Note: the PDK is modified. The flow below ran on ASAP7 with modified .lib files, in which the cells' delays, pin capacitances and power were randomly rescaled. The results are therefore not those of the original ASAP7. The other PDK files (.lef, .gds, wire RC) are unchanged.

==> config.mk <==
export PLATFORM = asap7
export DESIGN_NAME = sram_wb_arbiter_flat
export DESIGN_NICKNAME = d
export VERILOG_FILES = /design/src/rtl/sram_arb_pkg.sv /design/src/rtl/wishbone_if.sv /design/src/rtl/wb_rr_pick.sv /design/src/rtl/sram_wb_arbiter.sv /design/src/flat_wrapper.sv
export SDC_FILE = /design/constraint.sdc
export NUM_CORES = 1
export LEC_CHECK = 0
export BC_NLDM_LIB_FILES = /design/modified/asap7sc7p5t_AO_RVT_FF_nldm_211120.lib /design/modified/asap7sc7p5t_INVBUF_RVT_FF_nldm_220122.lib /design/modified/asap7sc7p5t_OA_RVT_FF_nldm_211120.lib /design/modified/asap7sc7p5t_SIMPLE_RVT_FF_nldm_211120.lib /design/modified/asap7sc7p5t_SEQ_RVT_FF_nldm_220123.lib
export BUFFER_PORTS_ARGS = -buffer_cell BUFx3_ASAP7_75t_R
export CORE_MARGIN = 2.5
export CORE_UTILIZATION = 28
export CORNER = BC
export DETAILED_ROUTE_END_ITERATION = 7
export PLACE_DENSITY = 0.91
export SLEW_MARGIN = 20
export SYNTH_ARGS = -nofsm -noshare
export SYNTH_HDL_FRONTEND = slang
export SYNTH_SLANG_ARGS = --single-unit
==> constraint.sdc <==
# times in ps, capacitances in fF
create_clock -name clk_i -period 180 [get_ports clk_i]
set_input_delay 9 -clock clk_i [delete_from_list [all_inputs] [get_ports clk_i]]
set_output_delay 9 -clock clk_i [all_outputs]
set_load 2 [all_outputs]
==> src/rtl/sram_arb_pkg.sv <==
// Shared types for the two-master Wishbone arbiter in front of sram_controller.
// Holds the FSM state encoding and the master index constants.
package sram_arb_pkg;

    typedef enum logic [1:0] {
        IDLE     = 2'd0,
        GRANT_M0 = 2'd1,
        GRANT_M1 = 2'd2
    } state_t;

    localparam logic M0 = 1'b0;
    localparam logic M1 = 1'b1;

endpackage

==> src/rtl/wishbone_if.sv <==
// Classic Wishbone bundle; dat_o is master-to-slave, dat_i is slave-to-master.
// The master modport drives the cycle, the slave modport answers with ack/data.
interface wishbone_if #(
    parameter int DATA_WIDTH = 32,
    parameter int ADDR_WIDTH = 32
);
    localparam int SEL_WIDTH = DATA_WIDTH / 8;

    logic                  cyc;
    logic                  stb;
    logic                  we;
    logic [ADDR_WIDTH-1:0] adr;
    logic [SEL_WIDTH-1:0]  sel;
    logic [DATA_WIDTH-1:0] dat_o;
    logic [DATA_WIDTH-1:0] dat_i;
    logic                  ack;

    modport master (
        output cyc, stb, we, adr, sel, dat_o,
        input  dat_i, ack
    );

    modport slave (
        input  cyc, stb, we, adr, sel, dat_o,
        output dat_i, ack
    );

endinterface

==> src/rtl/wb_rr_pick.sv <==
// Chooses which requester wins the next IDLE evaluation.
// Round-robin favours the master not granted last; fixed mode always favours m0.
module wb_rr_pick
    import sram_arb_pkg::*;
#(
    parameter int ROUND_ROBIN = 1
) (
    input  logic [1:0] req,
    input  logic       last_grant,
    output logic       pick
);

    // Lone requester wins outright; contention resolved by mode and history.
    always_comb begin
        pick = M0;
        case (req)
            2'b10:   pick = M1;
            2'b11:   pick = ((ROUND_ROBIN != 0) && (last_grant == M0)) ? M1 : M0;
            default: pick = M0;
        endcase
    end

endmodule

==> src/rtl/sram_wb_arbiter.sv <==
// Two-master Wishbone arbiter sharing one sram_controller port.
// A grant is held until the owner drops cyc, so locked sequences stay atomic.
module sram_wb_arbiter
    import sram_arb_pkg::*;
#(
    parameter int DATA_WIDTH  = 32,
    parameter int ADDR_WIDTH  = 32,
    parameter int ROUND_ROBIN = 1
) (
    input  logic       clk_i,
    input  logic       rst_i,
    wishbone_if.slave  m0_if,
    wishbone_if.slave  m1_if,
    wishbone_if.master s_if,
    output logic [1:0] grant_o,
    output logic       busy_o
);

    state_t     state;
    state_t     state_nxt;
    logic       last_grant;
    logic       pick;
    logic [1:0] req;

    assign req = {m1_if.cyc & m1_if.stb, m0_if.cyc & m0_if.stb};

    wb_rr_pick #(
        .ROUND_ROBIN (ROUND_ROBIN)
    ) u_pick (
        .req        (req),
        .last_grant (last_grant),
        .pick       (pick)
    );

    // State and arbitration history; last_grant starts at m1 so m0 wins first.
    always_ff @(posedge clk_i or posedge rst_i) begin
        if (rst_i) begin
            state      <= IDLE;
            last_grant <= M1;
        end else begin
            state <= state_nxt;
            if (state == IDLE && req != 2'b00) begin
                last_grant <= pick;
            end
        end
    end

    // Next state: grant from IDLE, release only when the owner drops cyc.
    always_comb begin
        state_nxt = state;
        case (state)
            IDLE: begin
                if (req != 2'b00) begin
                    state_nxt = (pick == M0) ? GRANT_M0 : GRANT_M1;
                end
            end
            GRANT_M0: if (!m0_if.cyc) state_nxt = IDLE;
            GRANT_M1: if (!m1_if.cyc) state_nxt = IDLE;
            default:  state_nxt = IDLE;
        endcase
    end

    assign grant_o = {state == GRANT_M1, state == GRANT_M0};
    assign busy_o  = |grant_o;

    assign m0_if.dat_i = s_if.dat_i;
    assign m1_if.dat_i = s_if.dat_i;

    // Bus mux: owner's request goes downstream, ack returns only to the owner.
    always_comb begin
        s_if.cyc   = 1'b0;
        s_if.stb   = 1'b0;
        s_if.we    = 1'b0;
        s_if.adr   = {ADDR_WIDTH{1'b0}};
        s_if.sel   = {(DATA_WIDTH / 8){1'b0}};
        s_if.dat_o = {DATA_WIDTH{1'b0}};
        m0_if.ack  = 1'b0;
        m1_if.ack  = 1'b0;
        case (state)
            GRANT_M0: begin
                s_if.cyc   = m0_if.cyc;
                s_if.stb   = m0_if.stb;
                s_if.we    = m0_if.we;
                s_if.adr   = m0_if.adr;
                s_if.sel   = m0_if.sel;
                s_if.dat_o = m0_if.dat_o;
                m0_if.ack  = s_if.ack;
            end
            GRANT_M1: begin
                s_if.cyc   = m1_if.cyc;
                s_if.stb   = m1_if.stb;
                s_if.we    = m1_if.we;
                s_if.adr   = m1_if.adr;
                s_if.sel   = m1_if.sel;
                s_if.dat_o = m1_if.dat_o;
                m1_if.ack  = s_if.ack;
            end
            default: ;
        endcase
    end

endmodule

==> src/flat_wrapper.sv <==
// flat-port wrapper written by rule: the top's interface ports become plain ports
module sram_wb_arbiter_flat import sram_arb_pkg::*;
#(
    parameter int DATA_WIDTH  = 32,
    parameter int ADDR_WIDTH  = 32,
    parameter int ROUND_ROBIN = 1
)
  (clk_i, rst_i, grant_o, busy_o, m0_if_cyc, m0_if_stb, m0_if_we, m0_if_adr, m0_if_sel, m0_if_dat_o, m0_if_dat_i, m0_if_ack, m1_if_cyc, m1_if_stb, m1_if_we, m1_if_adr, m1_if_sel, m1_if_dat_o, m1_if_dat_i, m1_if_ack, s_if_cyc, s_if_stb, s_if_we, s_if_adr, s_if_sel, s_if_dat_o, s_if_dat_i, s_if_ack);
  wishbone_if #(.DATA_WIDTH(DATA_WIDTH), .ADDR_WIDTH(ADDR_WIDTH)) m0_if_i ();
  wishbone_if #(.DATA_WIDTH(DATA_WIDTH), .ADDR_WIDTH(ADDR_WIDTH)) m1_if_i ();
  wishbone_if #(.DATA_WIDTH(DATA_WIDTH), .ADDR_WIDTH(ADDR_WIDTH)) s_if_i ();
  input  logic clk_i;
  input  logic rst_i;
  output logic [1:0] grant_o;
  output logic busy_o;
  input wire logic [$bits(m0_if_i.cyc)-1:0] m0_if_cyc;
  input wire logic [$bits(m0_if_i.stb)-1:0] m0_if_stb;
  input wire logic [$bits(m0_if_i.we)-1:0] m0_if_we;
  input wire logic [$bits(m0_if_i.adr)-1:0] m0_if_adr;
  input wire logic [$bits(m0_if_i.sel)-1:0] m0_if_sel;
  input wire logic [$bits(m0_if_i.dat_o)-1:0] m0_if_dat_o;
  output wire logic [$bits(m0_if_i.dat_i)-1:0] m0_if_dat_i;
  output wire logic [$bits(m0_if_i.ack)-1:0] m0_if_ack;
  input wire logic [$bits(m1_if_i.cyc)-1:0] m1_if_cyc;
  input wire logic [$bits(m1_if_i.stb)-1:0] m1_if_stb;
  input wire logic [$bits(m1_if_i.we)-1:0] m1_if_we;
  input wire logic [$bits(m1_if_i.adr)-1:0] m1_if_adr;
  input wire logic [$bits(m1_if_i.sel)-1:0] m1_if_sel;
  input wire logic [$bits(m1_if_i.dat_o)-1:0] m1_if_dat_o;
  output wire logic [$bits(m1_if_i.dat_i)-1:0] m1_if_dat_i;
  output wire logic [$bits(m1_if_i.ack)-1:0] m1_if_ack;
  output wire logic [$bits(s_if_i.cyc)-1:0] s_if_cyc;
  output wire logic [$bits(s_if_i.stb)-1:0] s_if_stb;
  output wire logic [$bits(s_if_i.we)-1:0] s_if_we;
  output wire logic [$bits(s_if_i.adr)-1:0] s_if_adr;
  output wire logic [$bits(s_if_i.sel)-1:0] s_if_sel;
  output wire logic [$bits(s_if_i.dat_o)-1:0] s_if_dat_o;
  input wire logic [$bits(s_if_i.dat_i)-1:0] s_if_dat_i;
  input wire logic [$bits(s_if_i.ack)-1:0] s_if_ack;
  assign m0_if_i.cyc = m0_if_cyc;
  assign m0_if_i.stb = m0_if_stb;
  assign m0_if_i.we = m0_if_we;
  assign m0_if_i.adr = m0_if_adr;
  assign m0_if_i.sel = m0_if_sel;
  assign m0_if_i.dat_o = m0_if_dat_o;
  assign m0_if_dat_i = m0_if_i.dat_i;
  assign m0_if_ack = m0_if_i.ack;
  assign m1_if_i.cyc = m1_if_cyc;
  assign m1_if_i.stb = m1_if_stb;
  assign m1_if_i.we = m1_if_we;
  assign m1_if_i.adr = m1_if_adr;
  assign m1_if_i.sel = m1_if_sel;
  assign m1_if_i.dat_o = m1_if_dat_o;
  assign m1_if_dat_i = m1_if_i.dat_i;
  assign m1_if_ack = m1_if_i.ack;
  assign s_if_cyc = s_if_i.cyc;
  assign s_if_stb = s_if_i.stb;
  assign s_if_we = s_if_i.we;
  assign s_if_adr = s_if_i.adr;
  assign s_if_sel = s_if_i.sel;
  assign s_if_dat_o = s_if_i.dat_o;
  assign s_if_i.dat_i = s_if_dat_i;
  assign s_if_i.ack = s_if_ack;
  sram_wb_arbiter #(.DATA_WIDTH(DATA_WIDTH), .ADDR_WIDTH(ADDR_WIDTH), .ROUND_ROBIN(ROUND_ROBIN)) u_core (.clk_i(clk_i), .rst_i(rst_i), .m0_if(m0_if_i), .m1_if(m1_if_i), .s_if(s_if_i), .grant_o(grant_o), .busy_o(busy_o));
endmodule
==> asap7_excerpts/config.mk <==
# From asap7/config.mk (excerpt)
# The design's config.mk overrides what is set with ?=.
export DONT_USE_CELLS          = *x1p*_ASAP7* *xp*_ASAP7*
export DONT_USE_CELLS          += SDF* ICG*
export PLACE_DENSITY ?= 0.60
export MIN_ROUTING_LAYER       ?= M2
export MIN_CLK_ROUTING_LAYER   ?= M4
export MAX_ROUTING_LAYER       ?= M7
==> asap7_excerpts/tech.lef <==
# From asap7/lef/asap7_tech_1x_201209.lef (excerpt)
LAYER M2
  TYPE ROUTING ;
  DIRECTION HORIZONTAL ;
  WIDTH 0.018 ;
  PITCH 0.045 0.036 ;
END M2
LAYER M3
  TYPE ROUTING ;
  DIRECTION VERTICAL ;
  PITCH 0.036 ;
  WIDTH 0.018 ;
END M3
LAYER M4
  TYPE ROUTING ;
  DIRECTION HORIZONTAL ;
  PITCH 0.048 ;
  WIDTH 0.024 ;
END M4
LAYER M5
  TYPE ROUTING ;
  DIRECTION VERTICAL ;
  PITCH 0.048 ;
  WIDTH 0.024 ;
END M5
LAYER M6
  TYPE ROUTING ;
  DIRECTION HORIZONTAL ;
  PITCH 0.064 ;
  WIDTH 0.032 ;
END M6
LAYER M7
  TYPE ROUTING ;
  DIRECTION VERTICAL ;
  PITCH 0.064 ;
  WIDTH 0.032 ;
  TYPE ROUTING ;
  DIRECTION VERTICAL ;
END M7
# From asap7/lef/asap7sc7p5t_28_R_1x_220121a.lef (excerpt)
SITE asap7sc7p5t
  CLASS CORE ;
  SIZE 0.054 BY 0.270 ;
END asap7sc7p5t
==> asap7_excerpts/setRC.tcl <==
# From asap7/setRC.tcl (excerpt)
# kohm/um and fF/um, for estimates until the routed wires are extracted.
set_layer_rc -layer M2 -resistance 4.62311E-02 -capacitance 1.84542E-01
set_layer_rc -layer M3 -resistance 3.63251E-02 -capacitance 1.53955E-01
set_layer_rc -layer M4 -resistance 2.03083E-02 -capacitance 1.89434E-01
set_layer_rc -layer M5 -resistance 1.93005E-02 -capacitance 1.71593E-01
set_layer_rc -layer M6 -resistance 1.18619E-02 -capacitance 1.76146E-01
set_layer_rc -layer M7 -resistance 1.25311E-02 -capacitance 1.47030E-01
set_wire_rc -signal -resistance 3.23151E-02 -capacitance 1.73323E-01
set_wire_rc -clock -resistance 5.13971E-02 -capacitance 1.44549E-01
==> asap7_excerpts/modified/cells.lib <==
/* modified .lib: these are not the original PDK's values */
/* Excerpt of the modified library that the flow read. It holds, for a selection of cell families,
   the type with the most total area after synthesis (run 1). Some cells of the worst setup path
   after synthesis (run 1) are included. Delay tables are given for some arcs of that path, cut to
   the rows and columns near its slews and loads. Of an arc's conditions, only those that set its
   delay on the path are kept. Further tables are examples, with their first few index points only.
   Units and nominal conditions, the same in each file, are given once. Other cells, attributes and
   tables are omitted. */
/* /design/modified/asap7sc7p5t_AO_RVT_FF_nldm_211120.lib (modified) */
library (asap7sc7p5t_AO_RVT_FF_nldm_211120) {
  delay_model : table_lookup;
  capacitive_load_unit (1,ff);
  leakage_power_unit : "1pW";
  time_unit : "1ps";
  voltage_unit : "1V";
  nom_voltage : 0.77;
  lu_table_template (delay_template_7x7_x1) {
    variable_1 : input_net_transition;
    variable_2 : total_output_net_capacitance;
  }
  power_lut_template (power_template_7x7_x1) {
    variable_1 : input_transition_time;
    variable_2 : total_output_net_capacitance;
  }
  cell (AO22x2_ASAP7_75t_R) {
    area : 0.1458;
    leakage_power () {
      value : 203.43;
    }
    pin (Y) {
      direction : output;
      function : "(A1 * A2) + (B1 * B2)";
      timing () {
        related_pin : "B1";
        timing_sense : positive_unate;
        timing_type : combinational;
        when : "(!A1 * A2 * B2)";
        cell_fall (delay_template_7x7_x1) {
          index_1 ("5, 10");
          index_2 ("1.44, 2.88, 5.76");
          values ( \
            "22.0424, 24.9959, 29.8616", \
            "23.6987, 26.6517, 31.531" \
          );
        }
      }
      internal_power () {
        related_pin : "B2";
        when : "(!A1 * !A2 * B1)";
        rise_power (power_template_7x7_x1) {
          index_1 ("5, 10");
          index_2 ("1.44, 2.88, 5.76");
          values ( \
            "0.229465, 0.239354, 0.250856", \
            "0.222206, 0.231516, 0.243248" \
          );
        }
      }
    }
    pin (A1) {
      direction : input;
      capacitance : 0.681518;
    }
    pin (A2) {
      direction : input;
      capacitance : 0.740707;
    }
    pin (B1) {
      direction : input;
      capacitance : 0.725163;
    }
    pin (B2) {
      direction : input;
      capacitance : 0.772032;
    }
  }
}
/* /design/modified/asap7sc7p5t_INVBUF_RVT_FF_nldm_220122.lib (modified) */
library (asap7sc7p5t_INVBUF_RVT_FF_nldm_211120) {
  lu_table_template (delay_template_7x7_x1) {
    variable_1 : input_net_transition;
    variable_2 : total_output_net_capacitance;
  }
  power_lut_template (power_template_7x7_x1) {
    variable_1 : input_transition_time;
    variable_2 : total_output_net_capacitance;
  }
  cell (BUFx2_ASAP7_75t_R) {
    area : 0.0729;
    leakage_power () {
      value : 85.239;
    }
    pin (Y) {
      direction : output;
      function : "A";
      internal_power () {
        related_pin : "A";
        rise_power (power_template_7x7_x1) {
          index_1 ("5, 10");
          index_2 ("1.44, 2.88");
          values ( \
            "0.229813, 0.240301", \
            "0.222934, 0.232066" \
          );
        }
      }
    }
    pin (A) {
      direction : input;
      capacitance : 0.738614;
    }
  }
  cell (BUFx6f_ASAP7_75t_R) {
    area : 0.1458;
    pin (Y) {
      direction : output;
      function : "A";
      timing () {
        related_pin : "A";
        timing_sense : positive_unate;
        timing_type : combinational;
        cell_fall (delay_template_7x7_x1) {
          index_1 ("20, 40");
          index_2 ("5.76, 11.52");
          values ( \
            "17.1805, 19.7553", \
            "21.4605, 24.1547" \
          );
        }
      }
    }
    pin (A) {
      direction : input;
      capacitance : 1.70644;
    }
  }
  cell (INVx1_ASAP7_75t_R) {
    area : 0.04374;
    leakage_power () {
      value : 43.0534;
    }
    pin (Y) {
      direction : output;
      function : "!A";
    }
    pin (A) {
      direction : input;
      capacitance : 0.827296;
    }
  }
  cell (INVx4_ASAP7_75t_R) {
    area : 0.08748;
    pin (Y) {
      direction : output;
      function : "!A";
      timing () {
        related_pin : "A";
        timing_sense : negative_unate;
        timing_type : combinational;
        cell_fall (delay_template_7x7_x1) {
          index_1 ("40, 80");
          index_2 ("2.88, 5.76, 11.52");
          values ( \
            "11.4194, 16.2858, 23.6918", \
            "14.1283, 20.5503, 30.3515" \
          );
        }
      }
    }
    pin (A) {
      direction : input;
      capacitance : 3.13789;
    }
  }
}
/* /design/modified/asap7sc7p5t_OA_RVT_FF_nldm_211120.lib (modified) */
library (asap7sc7p5t_OA_RVT_FF_nldm_211120) {
  lu_table_template (delay_template_7x7_x1) {
    variable_1 : input_net_transition;
    variable_2 : total_output_net_capacitance;
  }
  cell (OA211x2_ASAP7_75t_R) {
    area : 0.11664;
    leakage_power () {
      value : 190.075;
    }
    pin (Y) {
      direction : output;
      function : "(A1 * B * C) + (A2 * B * C)";
      timing () {
        related_pin : "A1";
        timing_sense : positive_unate;
        timing_type : combinational;
        cell_rise (delay_template_7x7_x1) {
          index_1 ("5, 10, 20");
          index_2 ("1.44, 2.88, 5.76");
          values ( \
            "16.4551, 18.907, 22.9565", \
            "17.6619, 20.0324, 24.1013", \
            "19.9853, 22.4133, 26.467" \
          );
        }
      }
    }
    pin (A1) {
      direction : input;
      capacitance : 0.524931;
    }
    pin (A2) {
      direction : input;
      capacitance : 0.553306;
    }
    pin (B) {
      direction : input;
      capacitance : 0.423906;
    }
    pin (C) {
      direction : input;
      capacitance : 0.433843;
    }
  }
}
/* /design/modified/asap7sc7p5t_SIMPLE_RVT_FF_nldm_211120.lib (modified) */
library (asap7sc7p5t_SIMPLE_RVT_FF_nldm_250407) {
  lu_table_template (delay_template_7x7) {
    variable_1 : input_net_transition;
    variable_2 : total_output_net_capacitance;
  }
  cell (AND2x6_ASAP7_75t_R) {
    area : 0.17496;
    cell_leakage_power : 276.142;
    leakage_power () {
      value : 276.142;
    }
    pin (Y) {
      direction : output;
      function : "(A * B)";
      timing () {
        related_pin : "A";
        timing_sense : positive_unate;
        timing_type : combinational;
        cell_fall (delay_template_7x7) {
          index_1 ("5, 10, 20, 40");
          index_2 ("11.52, 23.04, 46.08");
          values ( \
            "26.0301, 32.3588, 43.9489", \
            "28.1475, 34.503, 46.0959", \
            "32.3883, 38.7538, 50.3563", \
            "39.7792, 46.196, 57.8192" \
          );
        }
      }
    }
    pin (A) {
      direction : input;
      capacitance : 1.17315;
    }
    pin (B) {
      direction : input;
      capacitance : 1.13037;
    }
  }
  cell (NAND2x1_ASAP7_75t_R) {
    area : 0.08748;
    cell_leakage_power : 90.5483;
    leakage_power () {
      value : 90.5483;
    }
    pin (Y) {
      direction : output;
      function : "(!A) + (!B)";
      timing () {
        related_pin : "A";
        timing_sense : negative_unate;
        timing_type : combinational;
        cell_rise (delay_template_7x7) {
          index_1 ("5, 10, 20");
          index_2 ("0.72, 1.44, 2.88");
          values ( \
            "7.28964, 9.17177, 12.8303", \
            "8.83034, 10.7237, 14.4072", \
            "11.5566, 13.8094, 17.6382" \
          );
        }
      }
    }
    pin (A) {
      direction : input;
      capacitance : 1.3703;
    }
    pin (B) {
      direction : input;
      capacitance : 1.3723;
    }
  }
  cell (OR2x4_ASAP7_75t_R) {
    area : 0.11664;
    cell_leakage_power : 339.215;
    leakage_power () {
      value : 339.215;
    }
    pin (Y) {
      direction : output;
      function : "(A) + (B)";
      timing () {
        related_pin : "A";
        timing_sense : positive_unate;
        timing_type : combinational;
        cell_rise (delay_template_7x7) {
          index_1 ("5, 10");
          index_2 ("2.88, 5.76, 11.52");
          values ( \
            "27.1495, 30.9406, 37.3426", \
            "29.3817, 33.1765, 39.5695" \
          );
        }
      }
    }
    pin (A) {
      direction : input;
      capacitance : 0.544365;
    }
    pin (B) {
      direction : input;
      capacitance : 0.543327;
    }
  }
  cell (TIEHIx1_ASAP7_75t_R) {
    area : 0.04374;
    cell_leakage_power : 1.56537;
    leakage_power () {
      value : 1.56537;
    }
    pin (H) {
      direction : output;
      function : "1";
    }
  }
}
/* /design/modified/asap7sc7p5t_SEQ_RVT_FF_nldm_220123.lib (modified) */
library (asap7sc7p5t_SEQ_RVT_FF_nldm_220123) {
  lu_table_template (delay_template_7x7) {
    variable_1 : input_net_transition;
    variable_2 : total_output_net_capacitance;
  }
  power_lut_template (passive_power_template_7x1) {
    variable_1 : input_transition_time;
  }
  cell (DFFASRHQNx1_ASAP7_75t_R) {
    area : 0.37908;
    leakage_power () {
      value : 265.033;
    }
    pin (QN) {
      direction : output;
      function : "IQN";
      timing () {
        related_pin : "CLK";
        timing_sense : non_unate;
        timing_type : rising_edge;
        cell_rise (delay_template_7x7) {
          index_1 ("5, 10");
          index_2 ("5.76, 11.52, 23.04");
          values ( \
            "59.9022, 77.5176, 110.456", \
            "61.5351, 79.1901, 112.058" \
          );
        }
      }
    }
    pin (CLK) {
      direction : input;
      capacitance : 0.659129;
      internal_power () {
        when : "(!D * !RESETN * !SETN * !QN)";
        rise_power (passive_power_template_7x1) {
          index_1 ("5, 10");
          values ( \
            "0.291015, 0.286804" \
          );
        }
      }
    }
    pin (D) {
      direction : input;
      capacitance : 0.816692;
    }
    pin (RESETN) {
      direction : input;
      capacitance : 1.05181;
    }
    pin (SETN) {
      direction : input;
      capacitance : 1.52544;
    }
    ff (IQN,IQNN) {
      clear : "!SETN";
      clocked_on : "CLK";
      next_state : "!D";
      preset : "!RESETN";
    }
  }
}
# results with the modified .lib
# Word level (Yosys, flattened, before mapping)
# Index checks and enable logic that the tools add are counted.
# totals
regBits	3
mem_bits_rw	0
word_cells	31
memories	0
out_inout_bits	140
rom_bits	0
latch_bits	0
input_bits	177
# classes
bitwise_logic	2
n_eq_ne	7
n_mux	15
reduce_logical	5
n_lt_le_gt_ge	0
multipliers	0
n_addsub	0
div_mod_pow	0
shifts	0
# ops
operator	count
case mux 32 bit (2 select lines)	2
2-to-1 mux 2 bit	4
case mux 1 bit (2 select lines)	4
case mux 4 bit (2 select lines)	1
== test 2 bit (second input constant)	3
inequality test 2 bit (second input constant)	3
case mux 2 bit (3 select lines)	1
2-to-1 mux 1 bit	3
AND reduction 3 bit	1
AND 1 bit	2
== test 2 x 1 -> 1 bit (second input constant)	1
logical NOT 2 bit	1
nonzero test 2 bit	1
OR reduction 2 bit	1
logical AND 1 bit	1

# Logic depth before layout (Yosys ltp)
# Gate-level depths: netlist (run 1).
# depth
ltp_word	6
mapped_depth	4
mapped_depth_nobuf	3

# Hierarchy
# Synthesis (run 1) repeated with hierarchy kept, for this count alone.
# unflattened
cells_unflattened	176
hier_area_um2	20.281
# by_module_without_submodules
mod	area_each_um2	instances	seq_area_each_um2	cells_each
sram_wb_arbiter	20.106	1	1.137	174
wb_rr_pick	0.175	1	0.000	2

# Worst setup path after synthesis (run 1)
# OpenSTA, ideal clock, no wires.
# synth_path
kind	register -> output
start	register u_core.state[0]
end	output s_if_adr[0]
path_stages_with_launch	5
arrival_ps	149.6
t_required_ps	171.0
path_buffers	1
slack_ps	21.4
path_cell_list	DFFASRHQNx1 INVx4 AND2x6 BUFx6f AO22x2
# synth_between
elab_chain_cells	2
word_cells_on_any_way	3
classes_between	eq/ne (2); mux (1)
# synth_rtl
item	line_no	text
start, declared	sram_wb_arbiter.sv:19	state_t state;
start signal, assigned	sram_wb_arbiter.sv:41	state <= state_nxt;
== test 2 bit or == test 2 x 1 -> 1 bit (tied branches)	sram_wb_arbiter.sv:79	case (state)
case mux 32 bit (2 select lines) *	sram_wb_arbiter.sv:79	
end, declared	flat_wrapper.sv:35	output wire logic [$bits(s_if_i.adr)-1:0] s_if_adr;
# Every way passes the cells marked *; elsewhere a longest branch is shown, timed or not.

# Worst setup path after layout (run 1)
# layout_path
start	register u_core.state[0]
end	output s_if_adr[28]
# The elaborated chain is that of the path after synthesis.

# The excerpt's cells in the synthesized netlist (run 1)
# synth_cell_usage
cell_type	count	total_area_um2
AO22x2	70	10.206
BUFx2	64	4.666
DFFASRHQNx1	3	1.137
BUFx6f	7	1.021
AND2x6	2	0.350
OA211x2	2	0.233
OR2x4	1	0.117
INVx1	2	0.087
INVx4	1	0.087
NAND2x1	1	0.087
TIEHIx1	1	0.044
types not in the excerpt (9)	16	1.881
total	170	19.916

# Worst setup path after synthesis (run 1), arc by arc
# OpenSTA, ideal clock, no wires.
# synth_launch
kind	register -> output
launch_clock_arrival_ps	0.0
# synth_path_arcs
cell_type	arc	edges	input_slew_ps	load_fF	cell_delay_ps	t_out_ps
DFFASRHQNx1	CLK->QN	rise->rise	0.0	6.78	61.4	61.4
INVx4	A->Y	rise->fall	53.1	3.04	12.6	74.0
AND2x6	A->Y	fall->fall	17.0	14.60	32.8	106.8
BUFx6f	A->Y	fall->fall	21.5	7.16	18.1	125.0
AO22x2	B1->Y	fall->fall	9.4	2.00	24.6	149.6
# synth_capture
arrival_ps	149.6
t_required_ps	171.0
slack_ps	21.4

# results with the modified .lib
==> impl_results.md, run 1 <==
- Relative max-transition margin: 0.8879
- Fraction of layout cells with a size suffix above 1: 0.9675
- Max-capacitance violation count: 0
- DR WL/cell: 3.168 µm
- Avg Inst Size Synth: ~0.12 µm²
- RSZ-0062 raised after global routing: true
- Total Routing Usage GR: 0.08303
- Sink Count: 3
- Die W: about 13 µm
- Clock buffer depth: 2
- CTS tree: built
- CP startpoint kind: flip-flop
- Hold Fails Final Rpt: 0
- DIE HEIGHT: about 13 µm
- M2 WL: between 300 and 400 µm
- Core Region: 67.80 µm²
- HPWL after DPL: approximately 1100 µm
- DP Cell Count: slightly below 400
- Die ar.: 180.4 µm²
- Routed WL: ~1400 µm
- Final Non-Filler Cells: around 430
- Power Density: ~15000 nW/µm²
- Final min period: between 150 and 200 ps
- Largest family of logic cells by synthesized area: compound AO/OA/AOI/OAI gates
- ANT nets after route: 0
- Via count of the routed design: between 2000 and 3000
- Initial Util: 0.2938
- Largest net degree at the start of global routing: 12
- Max IR drop VDD: between 2000 and 3000 µV
- Total grt overflow: 0
- CP Class: flip-flop to output port
- Vias in the first global route: 2774
- CTS root buffer: BUFx2
- Outcome: complete, but fails checks
- M3 wire len: 474 µm
- Sequential-to-total area share from yosys stat: 0.05710
- Core Util, Final: 0.6123
- Final setup violation count: 73
- Number of core rows: 30
- Boundary Pins: 317
- Synthesis Warnings: 1
- Worst skew pair latency: around 26 ps
- PortBufs: between 200 and 250
- Multi-input logic area: 12.99 µm²
- Post-synthesis xor/xnor area fraction: 0
- Worst-Margin Slew: approximately 36 ps
- Post-synthesis simple-gate area fraction: 0.05124
- Synth Instances: 170
- Drt first-iter violations: between 40 and 50
- DRC viols: 0
- First-pass GRT wire length: 1807 µm
- Diode count: 0
- Violated checks: negative setup slack
- CTS H-Tree Depth: 1
- Fill count: 336
- Slew Limit Fails: 0
- Vias per inst: around 6.4
- Area share of fa/ha/maj cells after synthesis: 0
- Register bit count reported by yosys: 3
- Post-synthesis cell area: 19.92 µm²
- Pwr Total: 614.7 µW
- Num CTS Buffers: 3
- Compound-Gate Fraction of Synth Area: 0.5432
- GPL Wtd Cong: approximately 0.6
- Hold crit path type: input port to flip-flop
- DR WL M4: 268 µm
- Final net count: between 500 and 600
- Netlist cell types: 20
- CP Max Fanout: 9
- FMAX: slightly above 5 GHz
- Worst-case clock skew: 0.9052 ps
- Clk slew on worst S/H paths: slightly below 8 ps
- CP endpoint kind: output port
- Setup ws final: -15.69 ps
- Total iterations of the first detailed-routing run: 4
- Area growth syn-to-layout: 108.4%
- Arrival @ worst endpoint: about 190 ps
- Worst path required time: approximately 170 ps
- Tcrit/Tclk final: 1.087
- P_leak: between 30 and 40 nW
- Highest metal used: M6
- Reg area: roughly 1.1 µm²
cells by family (layout without fill, tap and decap cells):
group                  Yosys count  in the layout
AOI/OAI and AO/OA               75             75
buffers and inverters           82            272
DFF                              3              3
other                            1              3
and+or+nand+nor                  9             16
power breakdown:
group / internal, mW / leakage, nW / switching, mW / total, mW
combinational: 0.337 / 34.9 / 0.203 / 0.540
sequential: 0.0235 / 0.464 / 0.00412 / 0.0276
clock: 0.0296 / 0.170 / 0.0171 / 0.0467
total: 0.390 / 35.5 / 0.224 / 0.615
worst max-delay path, cell delays in order (launching register included):
cell and delay (ps):
DFFASRHQNx1 42, BUFx3 19, BUFx6f 14, AND2x6 25, BUFx6f 19, AO22x2 23, BUFx3 14
layer usage:
metal / up-vias / global-route usage
M7: - / 0
M6: 0 / 0.01393
M5: 50 / 0.07568
M4: 169 / 0.07978
M3: 287 / 0.1292
M2: 1254 / 0.1275
M1: 982 / -
state kept, by name (all words and copies together) (netlist names):
signal and count:
u_core.last_grant 1, u_core.state 2
metrics by stage:
| step | hold WS (ps) | setup TNS (ps) | setup slack, ps | cell area [µm²] |
|---|---|---|---|---|
| after floorplan | 6.113 | 0 | 21.40 | 20.00 |
| after global placement | 16.41 | 0 | 3.549 | 35.87 |
| after detailed placement | 16.17 | 0 | 2.317 | 35.87 |
| after CTS | 1.577 | -720.7 | -13.78 | 40.43 |
| after global routing | 0.8673 | -1293 | -21.80 | 41.51 |
| final | 1.767 | -877.7 | -15.69 | 41.51 |
path summary, 6_finish.rpt:
path / start / to / slack (ps) / cells after the start
setup / recovery: u_core.state[0] / s_if_adr[28] / -16 / 6
hold / removal: m1_if_cyc / u_core.state[1] / 2 / 2
setup reg to reg: u_core.state[0] / u_core.state[0] / 0.7 / 8
hold reg to reg: u_core.last_grant / u_core.last_grant / 43 / 1
max in group asynchronous: rst_i / u_core.last_grant / 144 / 4
min in group asynchronous: rst_i / u_core.state[1] / 10 / 4
cell usage after synthesis:
cell type	n	area, µm²
OR2x4	1	0.1166
DFFASRHQNx1	3	1.137
INVx4	1	0.08748
OAI22x1	1	0.1458
TIEHIx1	1	0.04374
BUFx12f	1	0.2624
BUFx4f	6	0.6998
AND2x6	2	0.3499
INVx1	2	0.08748
NAND2x1	1	0.08748
AND3x1	3	0.2624
AND2x2	1	0.08748
AO22x1	1	0.1312
INVx3	1	0.07290
AO22x2	70	10.21
OA21x2	1	0.1021
BUFx6f	7	1.021
AND4x2	1	0.1166
BUFx2	64	4.666
OA211x2	2	0.2333
placed cells by master (no fill, tap or decap), types with 2 or more instances in the layout:
cell	n
BUFx3	237
AO22x2	71
BUFx6f	19
AND2x4	8
BUFx2	6
BUFx12f	4
AND3x1	3
DFFASRHQNx1	3
TIEHIx1	3
INVx4	2
OA211x2	2
AND2x6	2
BUFx4f	2
cell type report:
type,count,area share
clock buffers,4,0.007025
inverters,4,0.006674
multi-input cells,91,0.3130
flip-flops and latches,3,0.02740
well taps,60,0.04215
tie cells,3,0.003161
repair buffers,264,0.6006
repair_timing:
action | 4_1_cts | 5_1_grt
gates resized for setup | 32 | 16
setup endpoints to repair | 73 | 75
hold buffers | 2 | 0
setup buffers | 14 | 5
endpoints found under the hold margin | 3 | 0
cloned | 15 | 3
pin swaps | 12 | 19
Power figures use the tool's default switching activity.
==> run 2: changes to the inputs <==
SYNTH_HIERARCHICAL = 1   (was not set)
SYNTH_MINIMUM_KEEP_SIZE = 0   (was not set)
TNS_END_PERCENT = 20   (was not set)
# results with the modified .lib
==> impl_results.md, run 2 <==
- Synth area leaders: AO22x2, BUFx2, AO22x1
- Placed Area: 35.44 µm² (-1.2%)
- Clock buffer depth: 2 (unchanged)
- HPWL after DPL: 1172 µm (+3.8%)
- Outcome: complete, but fails checks
- Worst path cell trace: INVx3, AND2x4, BUFx6f, AO22x1, BUFx3
- Power Density: 20040 nW/µm² (+35%)
- Hold path start: m1_if_cyc
- Most numerous cell in the Yosys netlist: BUFx2
- CP Launch Point: u_core/state[0]
- Place WS: 8.432 ps (+6.115 ps)
- Commonest non-fill, non-tap cell in the layout: BUFx3
- Largest net degree at the start of global routing: 32 (+20)
- Area growth syn-to-layout: 80.80%
- Boundary Pins: 317 (unchanged)
- Register bit count reported by yosys: 3 (unchanged)
- Num CTS Buffers: 3 (unchanged)
- Commonest non-fill, non-tap cells in the layout: BUFx3, AO22x2, AO22x1
- Synth top area share: 0.4313 (-0.08110)
- Reg2Reg Setup Slack: 21 ps (+20 ps)
- Netlist cell types: 20 (unchanged)
- Final min period: 195.6 ps (-0.09930 ps)
- Synthesis Warnings: 34 (+33)
- Total iterations of the first detailed-routing run: 4 (unchanged)
- DR WL/cell: 3.222 µm (+1.7%)
- Hold crit path type: input port to flip-flop
- Final instance area: 36.67 µm² (-12%)
- First-pass GRT wire length: 1694 µm (-6.3%)
- Avg Inst Size Synth: 0.1152 µm² (-1.6%)
- Routed WL: 1279 µm (-5.9%)
- Diode count: 0 (unchanged)
- Clk slew on worst S/H paths: 7 ps (about the same)
- Pwr Total: 734.9 µW (+20%)
- Violated checks: negative setup slack
- Number of core rows: 30 (unchanged)
- Total Routing Usage GR: 0.07763 (-0.005394)
- Final setup violation count: 73 (unchanged)
- DIE HEIGHT: 13.51 µm (+0.57%)
- Max FFs per register: 2 (unchanged)
- Synth Instances: 176 (+3.5%)
- CP Class: flip-flop to output port
- Crit Reg-Reg Endpoint: u_core/state[0]
- CTS root buffer: BUFx2
- Drt first-iter violations: 73 (+66%)
- CP Max Fanout: 16 (+7)
- Largest Register: u_core/state
- Setup tns final: -945.6 ps (-67.90 ps)
- CTS H-Tree Depth: 1 (unchanged)
- FFs w/ async S/R, synth: 1.000 (unchanged)
- Vias in the first global route: 2442 (-12%)
- Worst skew pair latency: 25 ps (about the same)
- Core Util, Final: 0.5374 (-0.07486)
- RSZ-0062 raised after global routing: true
- Core Region: 68.23 µm² (+0.65%)
- Hold Fails Final Rpt: 0 (unchanged)
- FMAX: 5.113 GHz (about the same)
- Ys flop type: DFFASRHQNx1
- DRC viols: 0 (unchanged)
- Worst-case clock skew: 0.8508 ps (-0.05435 ps)
- Worst-Margin Slew: 42.59 ps (+6.709 ps)
- Fill count: 371 (+10%)
- Post-synthesis cell area: 20.28 µm² (+1.8%)
- Sink Count: 3 (unchanged)
- P_leak: 28.54 nW (-20%)
- Slew Limit Fails: 0 (unchanged)
- PortBufs: 220 (unchanged)
- Arrival @ worst endpoint: 187 ps (about the same)
- Max IR drop VDD: 4020 µV (+50%)
- Sequential-to-total area share from yosys stat: 0.05607 (-0.001026)
- Dominant cell type by area after synthesis: AO22x2
- Worst Reg-to-Reg Cells: 4 (-4)
- Largest registers: u_core/state x2, u_core/last_grant x1
- Via count of the routed design: 2571 (-6.2%)
- Synth top cells by count: BUFx2, AO22x2, AO22x1, BUFx4f, BUFx6f
- Tcrit/Tclk final: 1.087 (about the same)
- Fraction of layout cells with a size suffix above 1: 0.9110 (-0.05650)
- Vias per inst: 6.476 (+1.3%)
- Crit path largest cell delay: 57 ps (+15 ps)
- Worst path required time: 171 ps (about the same)
- Max-capacitance violation count: 0 (unchanged)
- Total grt overflow: 0 (unchanged)
- Crit path to: s_if_adr[23]
- ANT nets after route: 0 (unchanged)
- CP endpoint kind: output port
- Initial Util: 0.2972 (+0.003468)
- CP startpoint kind: flip-flop
- GPL Wtd Cong: 0.5536 (-7.3%)
- CP max stage cell: DFFASRHQNx1
- Die ar.: 182.5 µm² (+1.1%)
- Die W: 13.51 µm (+0.57%)
- Final net count: 515 (-5.9%)
- Relative max-transition margin: 0.8669 (-0.02097)
- Reg2reg start: u_core/state[1]
- Setup ws final: -15.59 ps (+0.09930 ps)
- CTS tree: built
[run 2: cell count changes after synthesis, sizes merged, moves of 2 or more]
cell and delta:
AO21 +2, AOI21 +2, BUF +2, INV +2
OA211 -2
[run 2: final cells by class]
cell class	count	area [µm²]	area share
timing repair buffer	235	21.20	0.5781
multi-input combinational	86	11.82	0.3225
tap	60	1.750	0.04771
sequential	3	1.137	0.03101
inverter	6	0.3353	0.009145
clock buffer	4	0.2916	0.007952
tie	3	0.1312	0.003579
[run 2: what timing repair did]
item                                    4_1_cts  5_1_grt
gates resized for setup                       5        2
hold buffers                                  2        0
endpoints found under the hold margin         3        0
setup buffers                                 3        0
pin swaps                                    41       21
endpoints found under the setup margin       72       73
cloned                                        0        1
[run 2: how the worst min path moves through the flow]
stage,endpoint,slack (ps),cells past startpoint
CTS,u_core/state[1],0.8,2
detailed placement,u_core/state[1],17,2
global placement,u_core/state[1],17,2
floorplan,u_core/state[0],6,1
global route,u_core/state[1],0.9,2
finish,u_core/state[1],1,2
[run 2: report_power, final]
group,leakage (nW),switching (mW),internal (mW)
sequential,0.467,0.00875,0.0257
clock,0.170,0.0159,0.0296
combinational,27.9,0.265,0.390
total,28.5,0.289,0.445
[run 2: through the flow]
stage          cells  hold slack, ps
6_report         397           1.321
5_1_grt          397          0.8675
4_1_cts          396          0.8342
3_5_place_dp     387           16.51
3_3_place_gp     387           16.54
2_1_floorplan    178           6.113
[run 2: logic make-up after synthesis]
family / count (synthesis) / share of synthesized area
buf+inv: 86 / 0.3587
flops: 3 / 0.05607
other cells: 1 / 0.002157
simple gates: 10 / 0.05392
compound gates: 76 / 0.5291
[run 2: critical path: cells and delay by family (launching register included)]
kind | cells | cell delay (ps)
flops | 1 | 57
buf+inv | 3 | 48
compound gates | 1 | 24
simple gates | 1 | 28
[run 2: metal layers]
metal | routed length [µm] | vias to the layer above | GRT usage
M6 | 22 | 2 | 0.01349
M5 | 235 | 48 | 0.07509
M4 | 266 | 183 | 0.07830
M2 | 330 | 1155 | 0.1175
M7 | 0 | - | 0
M3 | 424 | 269 | 0.1163
M1 | - | 914 | -
==> run 3: changes to the inputs <==
MAX_ROUTING_LAYER = M5   (was not set)
# results with the modified .lib
==> impl_results.md, run 3 (synthesized netlist as in run 2, its figures left out) <==
- Relative max-transition margin: 0.8897 (+0.02282)
- Tcrit/Tclk final: 1.086 (about the same)
- Routed WL: 1373 µm (+7.3%)
- Final Non-Filler Cells: 413 (+4.0%)
- Num CTS Buffers: 3 (unchanged)
- Die ar.: 182.5 µm² (unchanged)
- DRC viols: 0 (unchanged)
- Max FFs per register: 2 (unchanged)
- Total iterations of the first detailed-routing run: 3 (-1)
- DP Cell Count: 387 (unchanged)
- ANT nets after route: 0 (unchanged)
- FMAX: 5.117 GHz (about the same)
- Vias in the first global route: 2479 (+1.5%)
- P_leak: 32.52 nW (+14%)
- Hold path start: m1_if_cyc
- Number of core rows: 30 (unchanged)
- PortBufs: 220 (unchanged)
- First-pass GRT wire length: 1739 µm (+2.7%)
- CTS H-Tree Depth: 1 (unchanged)
- Initial Util: 0.2972 (unchanged)
- Worst-case clock skew: 1.404 ps (+0.5527 ps)
- Setup ws final: -15.44 ps (+0.1527 ps)
- Total Routing Usage GR: 0.1041 (+0.02647)
- Area growth syn-to-layout: 94.03%
- Worst path cell trace: INVx3, AND2x4, BUFx6f, BUFx12f, AO22x2, BUFx3
- Hold depth: 2 (unchanged)
- Largest Register: u_core/state
- Clock buffer depth: 2 (unchanged)
- Commonest non-fill, non-tap cells in the layout: BUFx3, AO22x2, BUFx6f
- CP Launch Point: u_core/state[0]
- Hold crit path type: input port to flip-flop
- Final setup violation count: 73 (unchanged)
- Arrival @ worst endpoint: 186 ps (about the same)
- Final min period: 195.4 ps (-0.1527 ps)
- CP Class: flip-flop to output port
- Boundary Pins: 317 (unchanged)
- Violated checks: negative setup slack
- Final net count: 531 (+3.1%)
- RSZ-0062 raised after global routing: true
- Power Density: 20590 nW/µm² (+2.7%)
- Slew Limit Fails: 0 (unchanged)
- Drt first-iter violations: 41 (-44%)
- Worst Reg-to-Reg Cells: 6 (+2)
- CTS root buffer: BUFx2
- Via count of the routed design: 2702 (+5.1%)
- Clk slew on worst S/H paths: 9 ps (about the same)
- Outcome: complete, but fails checks
- GPL Wtd Cong: 0.5983 (+8.1%)
- Worst path required time: 171 ps (about the same)
- Commonest non-fill, non-tap cell in the layout: BUFx3
- Core Region: 68.23 µm² (unchanged)
- Pwr Total: 810.3 µW (+10%)
- Die W: 13.51 µm (unchanged)
- Fill count: 364 (-1.9%)
- Total grt overflow: 0 (unchanged)
- Diode count: 0 (unchanged)
- Worst-Margin Slew: 35.29 ps (-7.304 ps)
- Sink Count: 3 (unchanged)
- Fraction of layout cells with a size suffix above 1: 0.9462 (+0.03520)
- Worst skew pair latency: 26 ps (about the same)
- Max IR drop VDD: 4663 µV (+16%)
- Crit path largest cell delay: 53 ps (-4 ps)
- Max-capacitance violation count: 0 (unchanged)
- CP Max Fanout: 13 (-3)
- Hold Fails Final Rpt: 0 (unchanged)
- Largest registers: u_core/state x2, u_core/last_grant x1
- Reg2reg start: u_core/state[1]
- CP startpoint kind: flip-flop
- Vias per inst: 6.542 (+1.0%)
- CP endpoint kind: output port
- Place WS: 9.207 ps (+0.7749 ps)
- CP max stage cell: DFFASRHQNx1
- CTS tree: built
- DR WL/cell: 3.324 µm (+3.2%)
- HPWL after DPL: 1177 µm (+0.49%)
- Largest net degree at the start of global routing: 32 (unchanged)
- DIE HEIGHT: 13.51 µm (unchanged)
## run 3: cell type report
type,instances,area (µm²),area share
Timing Repair Buffer,250,23.55,0.5984
Sequential cell,3,1.137,0.02890
Tap cell,60,1.750,0.04446
Tie cell,3,0.1312,0.003335
Multi-Input combinational cell,87,12.16,0.3090
Inverter,6,0.3353,0.008522
Clock buffer,4,0.2916,0.007410
## run 3: where the power goes
group          internal [mW]  switching [mW]  leakage, nW
combinational          0.440           0.291         31.9
sequential            0.0257         0.00656        0.467
clock                 0.0297          0.0171        0.170
## run 3: path summary, 6_finish.rpt
check	to	slack (ps)
setup / recovery	s_if_dat_o[5]	-15
hold / removal	u_core/state[1]	1
setup reg to reg	u_core/state[0]	9
hold reg to reg	u_core/last_grant	48
max in group asynchronous	u_core/last_grant	146
min in group asynchronous	u_core/state[1]	9
## run 3: layer usage
metal | global-route usage | vias up | routed length (µm)
M6 | - | 0 | 0
M2 | 0.1461 | 1257 | 428
M3 | 0.1329 | 278 | 504
M5 | 0.05949 | 0 | 209
M7 | - | - | 0
M4 | 0.06168 | 220 | 231
M1 | - | 947 | -
## run 3: stage by stage
step | util | hold slack [ps] | cell area, µm² | TNS, ps
after global routing | 0.5767 | 0.6577 | 39.35 | -1232
final | 0.5767 | 1.096 | 39.35 | -925.6
after detailed placement | 0.5194 | 16.46 | 35.44 | 0
after global placement | 0.5194 | 16.56 | 35.44 | 0
after floorplan | - | 6.113 | 20.37 | 0
after CTS | 0.5532 | 0.9400 | 37.75 | -898.9
## run 3: worst max-delay path, delay by kind of cell (launching register included)
| kind | cells | cell delay (ps) |
|---|---|---|
| buffers and inverters | 4 | 56 |
| DFF | 1 | 53 |
| and+or+nand+nor | 1 | 25 |
| AOI/OAI and AO/OA | 1 | 23 |
## run 3: what timing repair did
action / 4_1_cts / 5_1_grt
endpoints found under the hold margin: 3 / 0
gates resized for setup: 21 / 24
pin swaps: 25 / 49
cloned: 3 / 8
hold buffers: 2 / 0
endpoints found under the setup margin: 72 / 73
setup buffers: 7 / 2
